**config.mk**
```make
export PLATFORM = asap7
export DESIGN_NAME = seq_add_sub
export DESIGN_NICKNAME = d
export VERILOG_FILES = /design/src/rtl/seq_add_sub.sv
export SDC_FILE = /design/constraint.sdc
export NUM_CORES = 1
export LEC_CHECK = 0
export BUFFER_PORTS_ARGS = -buffer_cell BUFx2_ASAP7_75t_R
export CAP_MARGIN = 10
export CORE_MARGIN = 0.5
export CORE_UTILIZATION = 40
export CORNER = BC
export DETAILED_ROUTE_END_ITERATION = 12
export GPL_ROUTABILITY_DRIVEN = 0
export PLACE_DENSITY = 0.57
export SLEW_MARGIN = 0
export SYNTH_ARGS = -nofsm -noshare
export SYNTH_HDL_FRONTEND = slang
export SYNTH_SLANG_ARGS = --single-unit
```
**constraint.sdc**
```tcl
# times in ps, capacitances in fF
create_clock -name clk -period 1170 [get_ports clk]
set_input_delay 117 -clock clk [delete_from_list [all_inputs] [get_ports clk]]
set_output_delay 117 -clock clk [all_outputs]
set_load 1 [all_outputs]
```
**src/rtl/seq_add_sub.sv**
```systemverilog
// Multi-cycle adder/subtractor: one CHUNK-bit slice per clock, LSB first, carry held between slices.
// Optional saturation on signed overflow when SEQ_ADD_SUB_SAT_EN is defined (adds the sat input).
module seq_add_sub #(
  parameter int SIZE  = 32,
  parameter int CHUNK = 8
) (
  input  logic            clk,
  input  logic            rst_n,
  input  logic            start_valid,
  output logic            start_ready,
  input  logic [SIZE-1:0] a,
  input  logic [SIZE-1:0] b,
  input  logic            sub,
  input  logic            ci,
`ifdef SEQ_ADD_SUB_SAT_EN
  input  logic            sat,
`endif
  output logic [SIZE-1:0] r,
  output logic            co,
  output logic            ovf,
  output logic            zero,
  output logic            busy,
  output logic            done,
  output logic [1:0]      dbg_state
);

  localparam int NCHUNK = SIZE / CHUNK;
  localparam int CW     = (NCHUNK > 1) ? $clog2(NCHUNK) : 1;

  typedef enum logic [1:0] {
    IDLE = 2'd0,
    RUN  = 2'd1,
    DONE = 2'd2
  } state_t;

  state_t          state;
  logic [SIZE-1:0] a_q;
  logic [SIZE-1:0] b_q;
  logic [SIZE-1:0] sum_q;
  logic            carry;
  logic [CW-1:0]   cnt;
`ifdef SEQ_ADD_SUB_SAT_EN
  logic            sat_q;
`endif

  logic [CHUNK-1:0] a_sl;
  logic [CHUNK-1:0] b_sl;
  logic [CHUNK:0]   slice_sum;
  logic [SIZE-1:0]  sum_nxt;
  logic [SIZE-1:0]  r_nxt;
  logic             ovf_nxt;
  logic             last;

  // Handshake: a request is accepted on a rising edge where start_valid && start_ready;
  // start_ready is high in IDLE and DONE, low in RUN, and start_valid is ignored in RUN.
  assign start_ready = (state != RUN);
  assign busy        = (state == RUN);
  assign dbg_state   = state;
  assign last        = (cnt == CW'(NCHUNK - 1));

  always_comb begin
    a_sl      = a_q[cnt*CHUNK +: CHUNK];
    b_sl      = b_q[cnt*CHUNK +: CHUNK];
    slice_sum = {1'b0, a_sl} + {1'b0, b_sl} + {{CHUNK{1'b0}}, carry};
    sum_nxt   = sum_q;
    sum_nxt[cnt*CHUNK +: CHUNK] = slice_sum[CHUNK-1:0];
    // b_q already holds the inverted operand for subtraction
    ovf_nxt   = (a_q[SIZE-1] == b_q[SIZE-1]) && (sum_nxt[SIZE-1] != a_q[SIZE-1]);
    r_nxt     = sum_nxt;
`ifdef SEQ_ADD_SUB_SAT_EN
    if (sat_q && ovf_nxt)
      r_nxt = a_q[SIZE-1] ? {1'b1, {(SIZE-1){1'b0}}} : {1'b0, {(SIZE-1){1'b1}}};
`endif
  end

  always_ff @(posedge clk or negedge rst_n) begin
    if (!rst_n) begin
      state <= IDLE;
      a_q   <= '0;
      b_q   <= '0;
      sum_q <= '0;
      carry <= 1'b0;
      cnt   <= '0;
      r     <= '0;
      co    <= 1'b0;
      ovf   <= 1'b0;
      zero  <= 1'b0;
      done  <= 1'b0;
`ifdef SEQ_ADD_SUB_SAT_EN
      sat_q <= 1'b0;
`endif
    end else begin
      done <= 1'b0;
      case (state)
        IDLE, DONE: begin
          if (start_valid) begin
            a_q   <= a;
            b_q   <= sub ? ~b : b;
            carry <= sub ? 1'b1 : ci;
            cnt   <= '0;
`ifdef SEQ_ADD_SUB_SAT_EN
            sat_q <= sat;
`endif
            state <= RUN;
          end else begin
            state <= IDLE;
          end
        end
        RUN: begin
          sum_q <= sum_nxt;
          carry <= slice_sum[CHUNK];
          if (last) begin
            r     <= r_nxt;
            co    <= slice_sum[CHUNK];
            ovf   <= ovf_nxt;
            zero  <= (r_nxt == '0);
            done  <= 1'b1;
            state <= DONE;
          end else begin
            cnt <= cnt + CW'(1);
          end
        end
        default: state <= IDLE;
      endcase
    end
  end

endmodule

```
* Word level (Yosys, flattened, before mapping) *
Index checks and enable logic that the tools add are counted.

storage, ports and cells
  register bits = 137
  input bits = 69
  word-level logic and storage cells = 51

operators by class
  add/sub/neg operators = 4
  equal/unequal tests = 9
  shift-type cells = 4
  mux-type cells = 13
  bitwise operators = 1
  reduce and logical (&&, ||, !) cells = 9

operators by type and width
  cell                                                   number
  variable part select 32 x 6 -> 8 bit                   2
  negator 5 -> 34 bit                                    1
  variable shift 8 x 34 -> 32 bit, first input constant  1
  variable part select 8 x 34 -> 32 bit                  1
  bitwise mux 32 bit                                     1
  logical NOT 32 bit                                     1
  2-to-1 mux 32 bit                                      1
  NOT 32 bit                                             1
  adder 8 x 8 -> 9 bit                                   1
  adder 9 x 1 -> 9 bit                                   1
  case mux 2 bit (2 select lines)                        2
  2-to-1 mux 2 bit                                       3
  AND reduction 2 bit                                    3
  2-to-1 mux 1 bit                                       5
  equality test 2 bit, second input constant             2
  inequality test 2 x 1 -> 1 bit, second input constant  2
  inequality test 2 bit, second input constant           2
  AND reduction 3 bit                                    1
  adder 2 x 1 -> 2 bit, second input constant            1
  equality test 2 x 1 -> 1 bit, second input constant    1
  logical NOT 2 bit                                      1
  case mux 1 bit (2 select lines)                        1
  nonzero test 2 bit                                     1
  OR reduction 2 bit                                     1
  3 further kinds                                        3

* Longest topological paths before layout *
Gate-level depths: netlist of run 1.

  word-level depth = 7
  mapped depth = 20
  depth with buffers taken out = 16

* Least setup slack after synthesis of run 1 *
Ideal clock, no wire load.

  path kind = reg2reg
  start = register cnt[0]
  end = register zero
  arrival = 522.2 ps
  setup slack = 633.0 ps
  cell stages (with the launch flop) = 21
  buffers on the path = 4
  cell sequence = DFFASRHQNx1 BUFx6f BUFx2 BUFx2 BUFx2 NAND2x1 OA211x2 AO21x1 FAx1 INVx1 OR3x1 AND4x1 OA21x2 MAJx2 MAJx2 FAx1 AND3x1 OA222x2 AND5x1 AND5x1 AO31x2

on the way
  longest elaborated chain between the ends = 6
  elaborated cells between the ends (all ways) = 11
  those cells by class = add/sub (3); eq/ne (1); shift (4); mux (1); reduce/logical (2)

RTL lines
  what                                                            RTL line  source
  start, declared                                                 41        logic [CW-1:0] cnt;
  start signal, assigned                                          120       cnt <= cnt + CW'(1);
  variable part select 32 x 6 -> 8 bit, on equally long branches  62, 63
  adder 8 x 8 -> 9 bit                                            64        slice_sum = {1'b0, a_sl} + {1'b0, b_sl} + {{CHUNK{1'b0}}, carry};
  adder 9 x 1 -> 9 bit                                            64
  variable part select 8 x 34 -> 32 bit                           66        sum_nxt[cnt*CHUNK +: CHUNK] = slice_sum[CHUNK-1:0];
  bitwise mux 32 bit                                              66
  logical NOT 32 bit                                              116       zero <= (r_nxt == '0);
  end signal, assigned                                            116
  end, declared                                                   21        output logic zero,

Parallel ways exist; a longest one is shown, timed or not.
A chain may end at the register's enable or synchronous reset.

* Worst setup path in the final report of run 1 *
  start = register cnt[1]
  end = register zero

Same word-level chain as after synthesis.

==> metrics.cfg, run 1 <==
[synthesis]
synth_flop_cell = DFFASRHQNx1
synth_cell_types = 38
async_flop_share_pct = 100
synthXorXnorAreaFrac_pct = 6.12
yosys_warnings = 1
seq_area_frac_synth_pct = 46.0
synth.avg_cell_area_um2 = 0.147
synthAdderAreaFrac_pct = 0.775
syn-cell-area_um2 = 113
synth_comb_area_leader = compound AO/OA/AOI/OAI gates
synthCells = 768
synth_compound_area_share_pct = 22.2
ys_ff_latch = 137
synthSimpleGateAreaFrac_pct = 18.3

[cts]
postCtsSetupBuffers = 0
h-tree-depth = 4
cts.sinks = 137
cts-buffers-inserted = 17
clockBufferDepth = 2
root_buffer = BUFx4
insertion_delay_ps = 63
clkSlewWorstSetupHoldPaths_ps = 12
cts_tree = done
cts.repair.resized = 0
postCtsHoldBufs = 0

[sta]
post-route-period-util_pct = 60.7
max_slew_margin_pct = 25.6
rsz0062_at_grt = no
setup_ws_ps = 460
finalHoldViolCount = 0
final.min_clock_period_ps = 710
setup_viol_count_final = 0
fin_skew_ps = 4.35
slew_violations = 0
worst_pin_slew_ps = 238
timing.fmax_mhz = 1410
fin_setup_tns_ps = 0

[floorplanning]
die_h_um = 17.8
ios = 109
die-area_um2 = 317
std_cell_rows = 62
start_util_pct = 40.3
core_area_um2 = 280
die_w_um = 17.8

[final_layout]
seqCellArea_um2 = 51.9
fin_nets = 1059
nFillCells = 1528
stdcell_count = 1122
final_cell_mix = 137 x DFFASRHQNx1, 137 x TIEHIx1, 108 x BUFx2
final_layout_size_suffix_gt1_share_pct = 32.7
multi_input_area_um2 = 53.6
area_growth_syn_to_layout_pct = 16.8
antenna_cells = 0

[pwr]
p_leak_nw = 66.2
powerDensity_nw_per_um2 = 10000
peakVddDrop_uv = 2990

[routing]
wl_m4_um = 124
drtIter0Drc = 206
drt-m2-wl_um = 923
drc = 0
num_vias = 7518
route.m3.wl_um = 1180
top_layer = M5
drt_wl_total_um = 2280
first_pass_iters = 4
detail_route.wl_per_cell_um = 2.03
ant_nets = 0
avgViaCountPerCell = 6.70

[critical_path]
ff2ff_path_depth = 16
path_buf_inv = 2
regToRegStartpoint = cnt[1]
path_cells = INVx1 > OA211x2 > AO21x1 > FAx1 > INVx1 > OR3x1 > AND4x1 > OA21x2 > MAJx2 > MAJx2 > FAx1 > AND3x1 > OA222x2 > AND5x1 > AND5x1 > AO31x2
crit_type = register to register
crit_slowest_cell = DFFASRHQNx1
r2r-end = zero
crit_fanout = 33
crit_required_ps = 1217
cp-end-kind = register
critPathTopFamily = compound AO/OA/AOI/OAI gates
arrival_ps = 758
rrSetupSlack_ps = 460
startpoint_type = register
cpPeakStageDelay_ps = 119

[grt]
grtUsageTotal_pct = 8.92
grt_max_degree = 88
grt_pass1_vias = 6996
overflow = 0
grt_pass1_wl_um = 3590

[hold_path]
worstHoldPathCells = 1
hold_path.startpoint = r[28]
hold-path-endpoint = r[28]
min-delay-path-class = register to register

[placed_design]
dp_cells = 1092
dp_slack_ps = 468
dp_hpwl_um = 1640
port_buffers = 108

[outcome]
outcome = finished clean

[job]
cap_violations = 0

[cells by family after synthesis]
| group | count (synthesis) |
|---|---|
| simple gates | 233 |
| buf+inv | 126 |
| other cells | 1 |
| compound gates | 223 |
| flops | 137 |
| xor+xnor | 43 |
| fa+ha+maj | 5 |
[layout make-up]
type | count | area share [%]
well taps | 124 | 2.74
repair buffers | 111 | 6.22
clock inverters | 8 | 0.541
clock buffers | 22 | 3.27
flip-flops and latches | 137 | 39.4
tie cells | 137 | 4.54
multi-input cells | 504 | 40.7
inverters | 79 | 2.67
[registers in the layout, indices dropped and copies added, names as in the netlist]
name and count:
a_q 32, b_q 32, carry 1, cnt 2
co 1, dbg_state 2, done 1, ovf 1
r 32, sum_q 32, zero 1
[synth_stat cells (3+ instances only)]
library cell / instances / area, um^2
AND2x2: 31 / 2.71
AND3x1: 40 / 3.50
AND4x1: 6 / 0.612
AND5x1: 3 / 0.350
AO211x2: 8 / 1.87
AO21x1: 66 / 5.77
AO32x1: 6 / 0.700
AOI211x1: 9 / 1.57
AOI21x1: 32 / 3.73
AOI22x1: 3 / 0.437
BUFx2: 43 / 3.13
BUFx6f: 3 / 0.437
DFFASRHQNx1: 137 / 51.9
FAx1: 3 / 0.612
INVx1: 76 / 3.32
NAND2x1: 89 / 7.79
NOR2x1: 43 / 3.76
OA211x2: 29 / 3.38
OA21x2: 58 / 5.92
OAI21x1: 5 / 0.583
OR2x2: 5 / 0.437
OR3x1: 10 / 0.875
OR4x1: 5 / 0.510
XNOR2x2: 20 / 3.21
XOR2x2: 22 / 3.53
[worst register-to-register path, delay by kind of cell (launching register included)]
family          cells  stage delay, ps
simple gates        5             137
flops               1             119
buf+inv             2             135
compound gates      5             155
fa+ha+maj           4             150
[stage by stage]
stage / instance area, um^2 / hold WS (ps) / power [mW] / utilization [%]
floorplan: 119 / 36.2 / 1.04 / -
global placement: 127 / 38.2 / 1.14 / 45.3
detailed placement: 127 / 37.7 / 1.14 / 45.3
CTS: 132 / 38.5 / 1.33 / 47.1
global route: 132 / 40.4 / 1.37 / 47.1
finish: 132 / 38.4 / 1.32 / 47.1
[metal layers]
layer,global-route usage (%),vias to the layer above
M1,-,2860
M3,18.6,355
M7,0,-
M6,0,0
M5,2.25,0
M4,1.93,87
M2,20.8,4216
[power by group]
group          switching, mW  internal [mW]  leakage (nW)  total [mW]
sequential            0.0797          0.308          16.5       0.388
combinational          0.396          0.357          45.1       0.754
clock                 0.0747          0.107          4.63       0.182
[how the worst max path moves through the flow]
stage,slack (ps),startpoint,depth (start not counted),end
floorplan,633,cnt[0],20,zero
global placement,476,cnt[1],16,zero
detailed placement,468,cnt[1],16,zero
CTS,463,cnt[1],16,zero
global route,439,cnt[1],16,zero
finish,460,cnt[1],16,zero
(Power assumes the default switching activity.)
==> run 2, diff against run 1 <==
Settings changed: PLACE_DENSITY 0.57 to 0.59.
Clock period 1170 ps to 600 ps, I/O delays scaled along.
==> metrics.cfg, run 2 (synthesis gave the netlist of run 1 again) <==
[grt]
grt_max_degree = 75  ; was 88
overflow = 0  ; unchanged
grtUsageTotal_pct = 8.92  ; about the same
grt_pass1_vias = 7018  ; was 6996
grt_pass1_wl_um = 3570  ; was 3590 um

[routing]
drtIter0Drc = 188  ; was 206
route.m3.wl_um = 1170  ; was 1180 um
first_pass_iters = 4  ; unchanged
avgViaCountPerCell = 6.69  ; was 6.70
top_layer = M5  ; unchanged
drc = 0  ; unchanged
num_vias = 7542  ; was 7518
drt-m2-wl_um = 873  ; was 923 um
detail_route.wl_per_cell_um = 2.00  ; was 2.03 um
drt_wl_total_um = 2260  ; was 2280 um
ant_nets = 0  ; unchanged
wl_m4_um = 159  ; was 124 um

[critical_path]
crit_type = register to register  ; unchanged
cp.depth = 15  ; was 16
rrSetupSlack_ps = 113  ; was 460 ps
crit_fanout = 26  ; was 33
cp-end-kind = register  ; unchanged
arrival_ps = 534  ; was 758 ps
path_buf_inv = 3  ; was 2
crit_slowest_cell = DFFASRHQNx1  ; unchanged
r2r-end = zero  ; unchanged
cpPeakStageDelay_ps = 72  ; was 119 ps
crit_required_ps = 647  ; was 1217 ps
regToRegStartpoint = cnt[0]  ; was cnt[1]
critPathTopFamily = simple AND/OR/NAND/NOR gates  ; was compound AO/OA/AOI/OAI gates
path_cells = BUFx3 > INVx4 > AOI211x1 > OR4x1 > OA21x2 > OA21x2 > MAJx2 > MAJx2 > FAx1 > BUFx3 > AND3x1 > OA222x2 > AND5x1 > AND5x1 > AO31x2  ; was INVx1 > OA211x2 > AO21x1 > FAx1 > INVx1 > OR3x1 > AND4x1 > OA21x2 > MAJx2 > MAJx2 > FAx1 > AND3x1 > OA222x2 > AND5x1 > AND5x1 > AO31x2
ff2ff_path_depth = 15  ; was 16
startpoint_type = register  ; unchanged

[pwr]
power_switching_mw = 1.09  ; was 551 uW
powerDensity_nw_per_um2 = 19400  ; was 10000 nW/um^2
total_power_mw = 2.57  ; was 1.32 mW
p_int_mw = 1.48  ; was 772 uW
switching_share_pct = 42.3  ; was 41.6%
power.share.clock_pct = 12.8  ; was 13.7%
p_seq_share_pct = 28.9  ; was 29.3%
p_leak_nw = 66.1  ; was 66.2 nW
pwr-share-comb_pct = 58.3  ; was 57.0%
peakVddDrop_uv = 5700  ; was 2990 uV

[cts]
insertion_delay_ps = 63  ; about the same
cts-buffers-inserted = 17  ; unchanged
postCtsHoldBufs = 0  ; unchanged
cts.repair.resized = 0  ; unchanged
h-tree-depth = 4  ; unchanged
postCtsSetupBuffers = 0  ; unchanged
cts.sinks = 137  ; unchanged
clockBufferDepth = 2  ; unchanged
root_buffer = BUFx4  ; unchanged
clkSlewWorstSetupHoldPaths_ps = 14  ; was 12 ps
cts_tree = done  ; unchanged

[floorplanning]
die-area_um2 = 317  ; unchanged
ios = 109  ; unchanged
die_w_um = 17.8  ; unchanged
core_area_um2 = 280  ; unchanged
std_cell_rows = 62  ; unchanged
die_h_um = 17.8  ; unchanged
start_util_pct = 40.3  ; unchanged

[final_layout]
final_cell_mix = 137 x DFFASRHQNx1, 137 x TIEHIx1, 109 x BUFx2  ; was 137 x DFFASRHQNx1, 137 x TIEHIx1, 108 x BUFx2
fin_nets = 1064  ; was 1059
area_growth_syn_to_layout_pct = 17.1  ; was 16.8%
stdcell_count = 1128  ; was 1122
antenna_cells = 0  ; unchanged
seqCellArea_um2 = 51.9  ; unchanged
multi_input_area_um2 = 53.6  ; unchanged
final_layout_size_suffix_gt1_share_pct = 33.1  ; was 32.7%
nFillCells = 1523  ; was 1528
finalInstanceArea_um2 = 132  ; about the same

[hold_path]
hold-path-endpoint = a_q[18]  ; was r[28]
min-delay-path-class = primary input to register  ; was register to register
worstHoldPathCells = 2  ; was 1
hold_path.startpoint = a[18]  ; was r[28]

[sta]
worst_pin_slew_ps = 231  ; was 238 ps
slew_violations = 0  ; unchanged
setup_viol_count_final = 0  ; unchanged
finalHoldViolCount = 0  ; unchanged
post-route-period-util_pct = 81.2  ; was 60.7%
final.min_clock_period_ps = 487  ; was 710 ps
rsz0062_at_grt = no  ; unchanged
setup_ws_ps = 113  ; was 460 ps
fin_setup_tns_ps = 0  ; unchanged
max_slew_margin_pct = 27.9  ; was 25.6%
fin_skew_ps = 5.19  ; was 4.35 ps
timing.fmax_mhz = 2050  ; was 1410 MHz

[job]
cap_violations = 0  ; unchanged

[placed_design]
port_buffers = 108  ; unchanged
dp_slack_ps = 118  ; was 468 ps
dp_hpwl_um = 1660  ; was 1640 um
dpl_cell_area_um2 = 127  ; about the same
dp_cells = 1097  ; was 1092

[outcome]
outcome = finished clean  ; unchanged

[run 2: how the worst max path moves through the flow]
stage	slack [ps]	to	start
after floorplan	63	zero	cnt[0]
after global placement	122	zero	cnt[0]
after detailed placement	118	zero	cnt[0]
after CTS	115	zero	cnt[0]
after global routing	97	zero	cnt[0]
final	113	zero	cnt[0]
[run 2: layout make-up]
class,count,share of cell area (%)
Clock inverter,12,1.00
Timing Repair Buffer,116,6.54
Inverter,79,2.67
Multi-Input combinational cell,504,40.6
Tap cell,124,2.74
Sequential cell,137,39.3
Clock buffer,19,2.66
Tie cell,137,4.53
[run 2: per-stage QoR]
stage          utilization, %  hold WS [ps]
4_1_cts                  47.2          6.63
6_report                 47.2          8.43
3_5_place_dp             45.4          37.7
5_1_grt                  47.2          5.96
2_1_floorplan               -          36.2
3_3_place_gp             45.4          37.9
[run 2: power by group through the flow]
stage	logic, mW	clock network, mW	registers [mW]
final	1.50	0.329	0.741
after global routing	1.58	0.344	0.752
after CTS	1.51	0.333	0.744
after detailed placement	1.50	0	0.751
after global placement	1.50	0	0.752
after floorplan	1.30	0	0.716
[run 2: layer usage]
| metal | GRT usage, % | vias up |
|---|---|---|
| M5 | 2.25 | 0 |
| M4 | 2.07 | 76 |
| M2 | 20.7 | 4196 |
| M7 | 0 | - |
| M3 | 18.6 | 398 |
| M1 | - | 2872 |
| M6 | 0 | 0 |
==> run 3, diff against run 2 <==
Settings changed: ABC_AREA from default to 1, PLACE_DENSITY 0.59 to 0.57.
Clock period 600 ps to 450 ps, I/O delays scaled along.
==> metrics.cfg, run 3 <==
[outcome]
outcome = finished clean  ; unchanged

[sta]
timing.fmax_mhz = 2250  ; was 2050 MHz
slew_violations = 0  ; unchanged
final.min_clock_period_ps = 445  ; was 487 ps
whs_ps = 3.72  ; was 8.43 ps
post-route-period-util_pct = 98.9  ; was 81.2%
finalHoldViolCount = 0  ; unchanged
worst_pin_slew_ps = 196  ; was 231 ps
fin_skew_ps = 4.69  ; was 5.19 ps
setup_viol_count_final = 0  ; unchanged
setup_ws_ps = 4.86  ; was 113 ps
rsz0062_at_grt = yes  ; was no
max_slew_margin_pct = 38.7  ; was 27.9%

[hold_path]
worstHoldPathCells = 3  ; was 2
hold-path-endpoint = a_q[15]  ; was a_q[18]
min-delay-path-class = primary input to register  ; unchanged
hold_path.startpoint = a[15]  ; was a[18]

[routing]
drtIter0Drc = 204  ; was 188
detail_route.wl_per_cell_um = 1.82  ; was 2.00 um
drc = 0  ; unchanged
ant_nets = 0  ; unchanged
first_pass_iters = 4  ; unchanged
avgViaCountPerCell = 6.22  ; was 6.69
drt_wl_total_um = 2250  ; was 2260 um
num_vias = 7681  ; was 7542

[synthesis]
yosys_warnings = 1  ; unchanged
synth.avg_cell_area_um2 = 0.141  ; was 0.147 um^2
synth_most_common_cell = NOR2x1  ; was DFFASRHQNx1
synth_top_area_share_pct = 45.0  ; was 46.0%
synth_comb_area_leader = compound AO/OA/AOI/OAI gates  ; unchanged
synthXorXnorAreaFrac_pct = 5.44  ; was 6.12%
synth_top_area_cell = DFFASRHQNx1  ; unchanged
yosys-top-cells-area = DFFASRHQNx1 45%, NOR2x1 11%, AO21x1 9.2%  ; was DFFASRHQNx1 46%, NAND2x1 6.9%, OA21x2 5.2%
synth_cell_types = 38  ; unchanged
synthAdderAreaFrac_pct = 0.644  ; was 0.775%
synth_compound_area_share_pct = 20.5  ; was 22.2%
seq_area_frac_synth_pct = 45.0  ; was 46.0%
syn-cell-area_um2 = 116  ; was 113 um^2
ys_ff_latch = 137  ; unchanged
synth_top_cells_by_count = 143 x NOR2x1, 137 x DFFASRHQNx1, 122 x AO21x1, 99 x INVx1, 53 x NAND2x1  ; was 137 x DFFASRHQNx1, 89 x NAND2x1, 76 x INVx1, 66 x AO21x1, 58 x OA21x2
synthSimpleGateAreaFrac_pct = 20.4  ; was 18.3%
async_flop_share_pct = 100  ; unchanged
synthCells = 819  ; was 768
synth_flop_cell = DFFASRHQNx1  ; unchanged

[critical_path]
arrival_ps = 500  ; was 534 ps
r2r-end = zero  ; unchanged
regToRegStartpoint = cnt[1]  ; was cnt[0]
cp-end-kind = register  ; unchanged
cpMostUsedCell = NAND2x1
crit_required_ps = 505  ; was 647 ps
crit_slowest_cell = DFFASRHQNx1  ; unchanged
crit_type = register to register  ; unchanged
startpoint_type = register  ; unchanged
rrSetupSlack_ps = 5  ; was 113 ps
ff2ff_path_depth = 27  ; was 15
crit_fanout = 6  ; was 26
cpPeakStageDelay_ps = 47  ; was 72 ps

[pwr]
p_int_mw = 1.97  ; was 1.48 mW
pwr-share-comb_pct = 60.5  ; was 58.3%
powerDensity_nw_per_um2 = 25500  ; was 19400 nW/um^2
power_switching_mw = 1.58  ; was 1.09 mW
p_seq_share_pct = 26.3  ; was 28.9%
switching_share_pct = 44.5  ; was 42.3%
peakVddDrop_uv = 8930  ; was 5700 uV
p_leak_nw = 68.4  ; was 66.1 nW
power.share.clock_pct = 13.2  ; was 12.8%

[grt]
overflow = 0  ; unchanged
grtUsagem3_pct = 17.1  ; was 18.6%
grtUsageTotal_pct = 8.80  ; was 8.92%
grt_use_m2_pct = 22.3  ; was 20.7%
grt_max_degree = 82  ; was 75
grt_most_used_layer = M2  ; unchanged
grt_pass1_wl_um = 3580  ; was 3570 um
grt_pass1_vias = 7002  ; was 7018
grtUsagem4_pct = 2.00  ; was 2.07%

[job]
cap_violations = 0  ; unchanged

[cts]
cts_tree = done  ; unchanged
clkSlewWorstSetupHoldPaths_ps = 12  ; was 14 ps
clockBufferDepth = 2  ; unchanged
h-tree-depth = 4  ; unchanged
cts.sinks = 137  ; unchanged
root_buffer = BUFx4  ; unchanged
insertion_delay_ps = 63  ; about the same
cts-buffers-inserted = 17  ; unchanged

[final_layout]
layout_commonest_cell = NOR2x1
nFillCells = 1624  ; was 1523
final_layout_size_suffix_gt1_share_pct = 28.6  ; was 33.1%
final_cell_mix = 143 x NOR2x1, 137 x DFFASRHQNx1, 137 x TIEHIx1  ; was 137 x DFFASRHQNx1, 137 x TIEHIx1, 109 x BUFx2
fin_nets = 1170  ; was 1064
seqCellArea_um2 = 51.9  ; unchanged
multi_input_area_um2 = 54.4  ; was 53.6 um^2
area_growth_syn_to_layout_pct = 20.6  ; was 17.1%
antenna_cells = 0  ; unchanged

[floorplanning]
ios = 109  ; unchanged
die-area_um2 = 324  ; was 317 um^2
core_area_um2 = 283  ; was 280 um^2
std_cell_rows = 62  ; unchanged
start_util_pct = 40.8  ; was 40.3%
die_w_um = 18.0  ; was 17.8 um
die_h_um = 18.0  ; was 17.8 um

[placed_design]
port_buffers = 108  ; unchanged
dp_hpwl_um = 1680  ; was 1660 um
dp_slack_ps = 2.93  ; was 118 ps

==> run 3: metrics by stage <==
| stage | cell area (um^2) | TNS [ps] | util (%) | cells | power [mW] |
|---|---|---|---|---|---|
| 6_report | 139 | 0 | 49.2 | 1234 | 3.55 |
| 2_1_floorplan | 122 | -11.3 | - | 955 | 2.72 |
| 3_3_place_gp | 133 | 0 | 46.9 | 1183 | 3.09 |
| 4_1_cts | 139 | 0 | 49.1 | 1233 | 3.57 |
| 3_5_place_dp | 133 | 0 | 46.9 | 1183 | 3.10 |
| 5_1_grt | 139 | -18.5 | 49.2 | 1234 | 3.70 |
==> run 3: worst max path at each step <==
stage | endpoint | startpoint | slack [ps] | depth (start not counted)
4_1_cts | zero | cnt[1] | 0.6 | 27
2_1_floorplan | zero | cnt[0] | -11 | 28
6_report | zero | cnt[1] | 5 | 27
5_1_grt | zero | cnt[1] | -18 | 27
3_3_place_gp | zero | cnt[0] | 9 | 27
3_5_place_dp | zero | cnt[1] | 3 | 27
==> run 3: final cells by class <==
cell class	instances	share of cell area [%]
Multi-Input combinational cell	529	39.1
Sequential cell	137	37.3
Timing Repair Buffer	170	9.61
Tie cell	137	4.30
Inverter	106	3.53
Clock buffer	22	3.06
Tap cell	124	2.60
Clock inverter	9	0.544
==> run 3: cells by family after synthesis <==
group                      after synthesis
AOI/OAI and AO/OA                      232
xor gates and xnor gates                39
adders and majority gates                4
buffers and inverters                  152
DFF                                    137
other                                    1
and+or+nand+nor                        254
==> run 3: critical path, delay by kind of cell, from the launching register on <==
kind	cells	cell delay (ps)
AOI/OAI and AO/OA	10	133
adders and majority gates	2	64
buffers and inverters	4	71
DFF	1	47
and+or+nand+nor	11	118
==> run 3: what timing repair did <==
action / 4_1_cts / 5_1_grt
hold buffers: 19 / 0
endpoints found under the hold margin: 20 / 0
gates resized for setup: 0 / 3
setup buffers: 0 / 1
endpoints found under the setup margin: 0 / 1
==> run 3: layer usage <==
layer / wire length, um / share of wire, % / vias to the layer above
M2: 964 / 43 / 4287
M7: 0 / 0 / -
M6: 0 / 0 / 0
M1: - / - / 3003
M4: 128 / 5.7 / 61
M5: 37 / 1.6 / 0
M3: 1120 / 50 / 330
==> run 3: power by group through the flow <==
| stage | combinational [mW] | clock [mW] | sequential (mW) |
|---|---|---|---|
| 5_1_grt | 2.27 | 0.488 | 0.948 |
| 2_1_floorplan | 1.81 | 0 | 0.909 |
| 3_3_place_gp | 2.14 | 0 | 0.946 |
| 6_report | 2.15 | 0.468 | 0.935 |
| 4_1_cts | 2.16 | 0.473 | 0.937 |
| 3_5_place_dp | 2.16 | 0 | 0.945 |
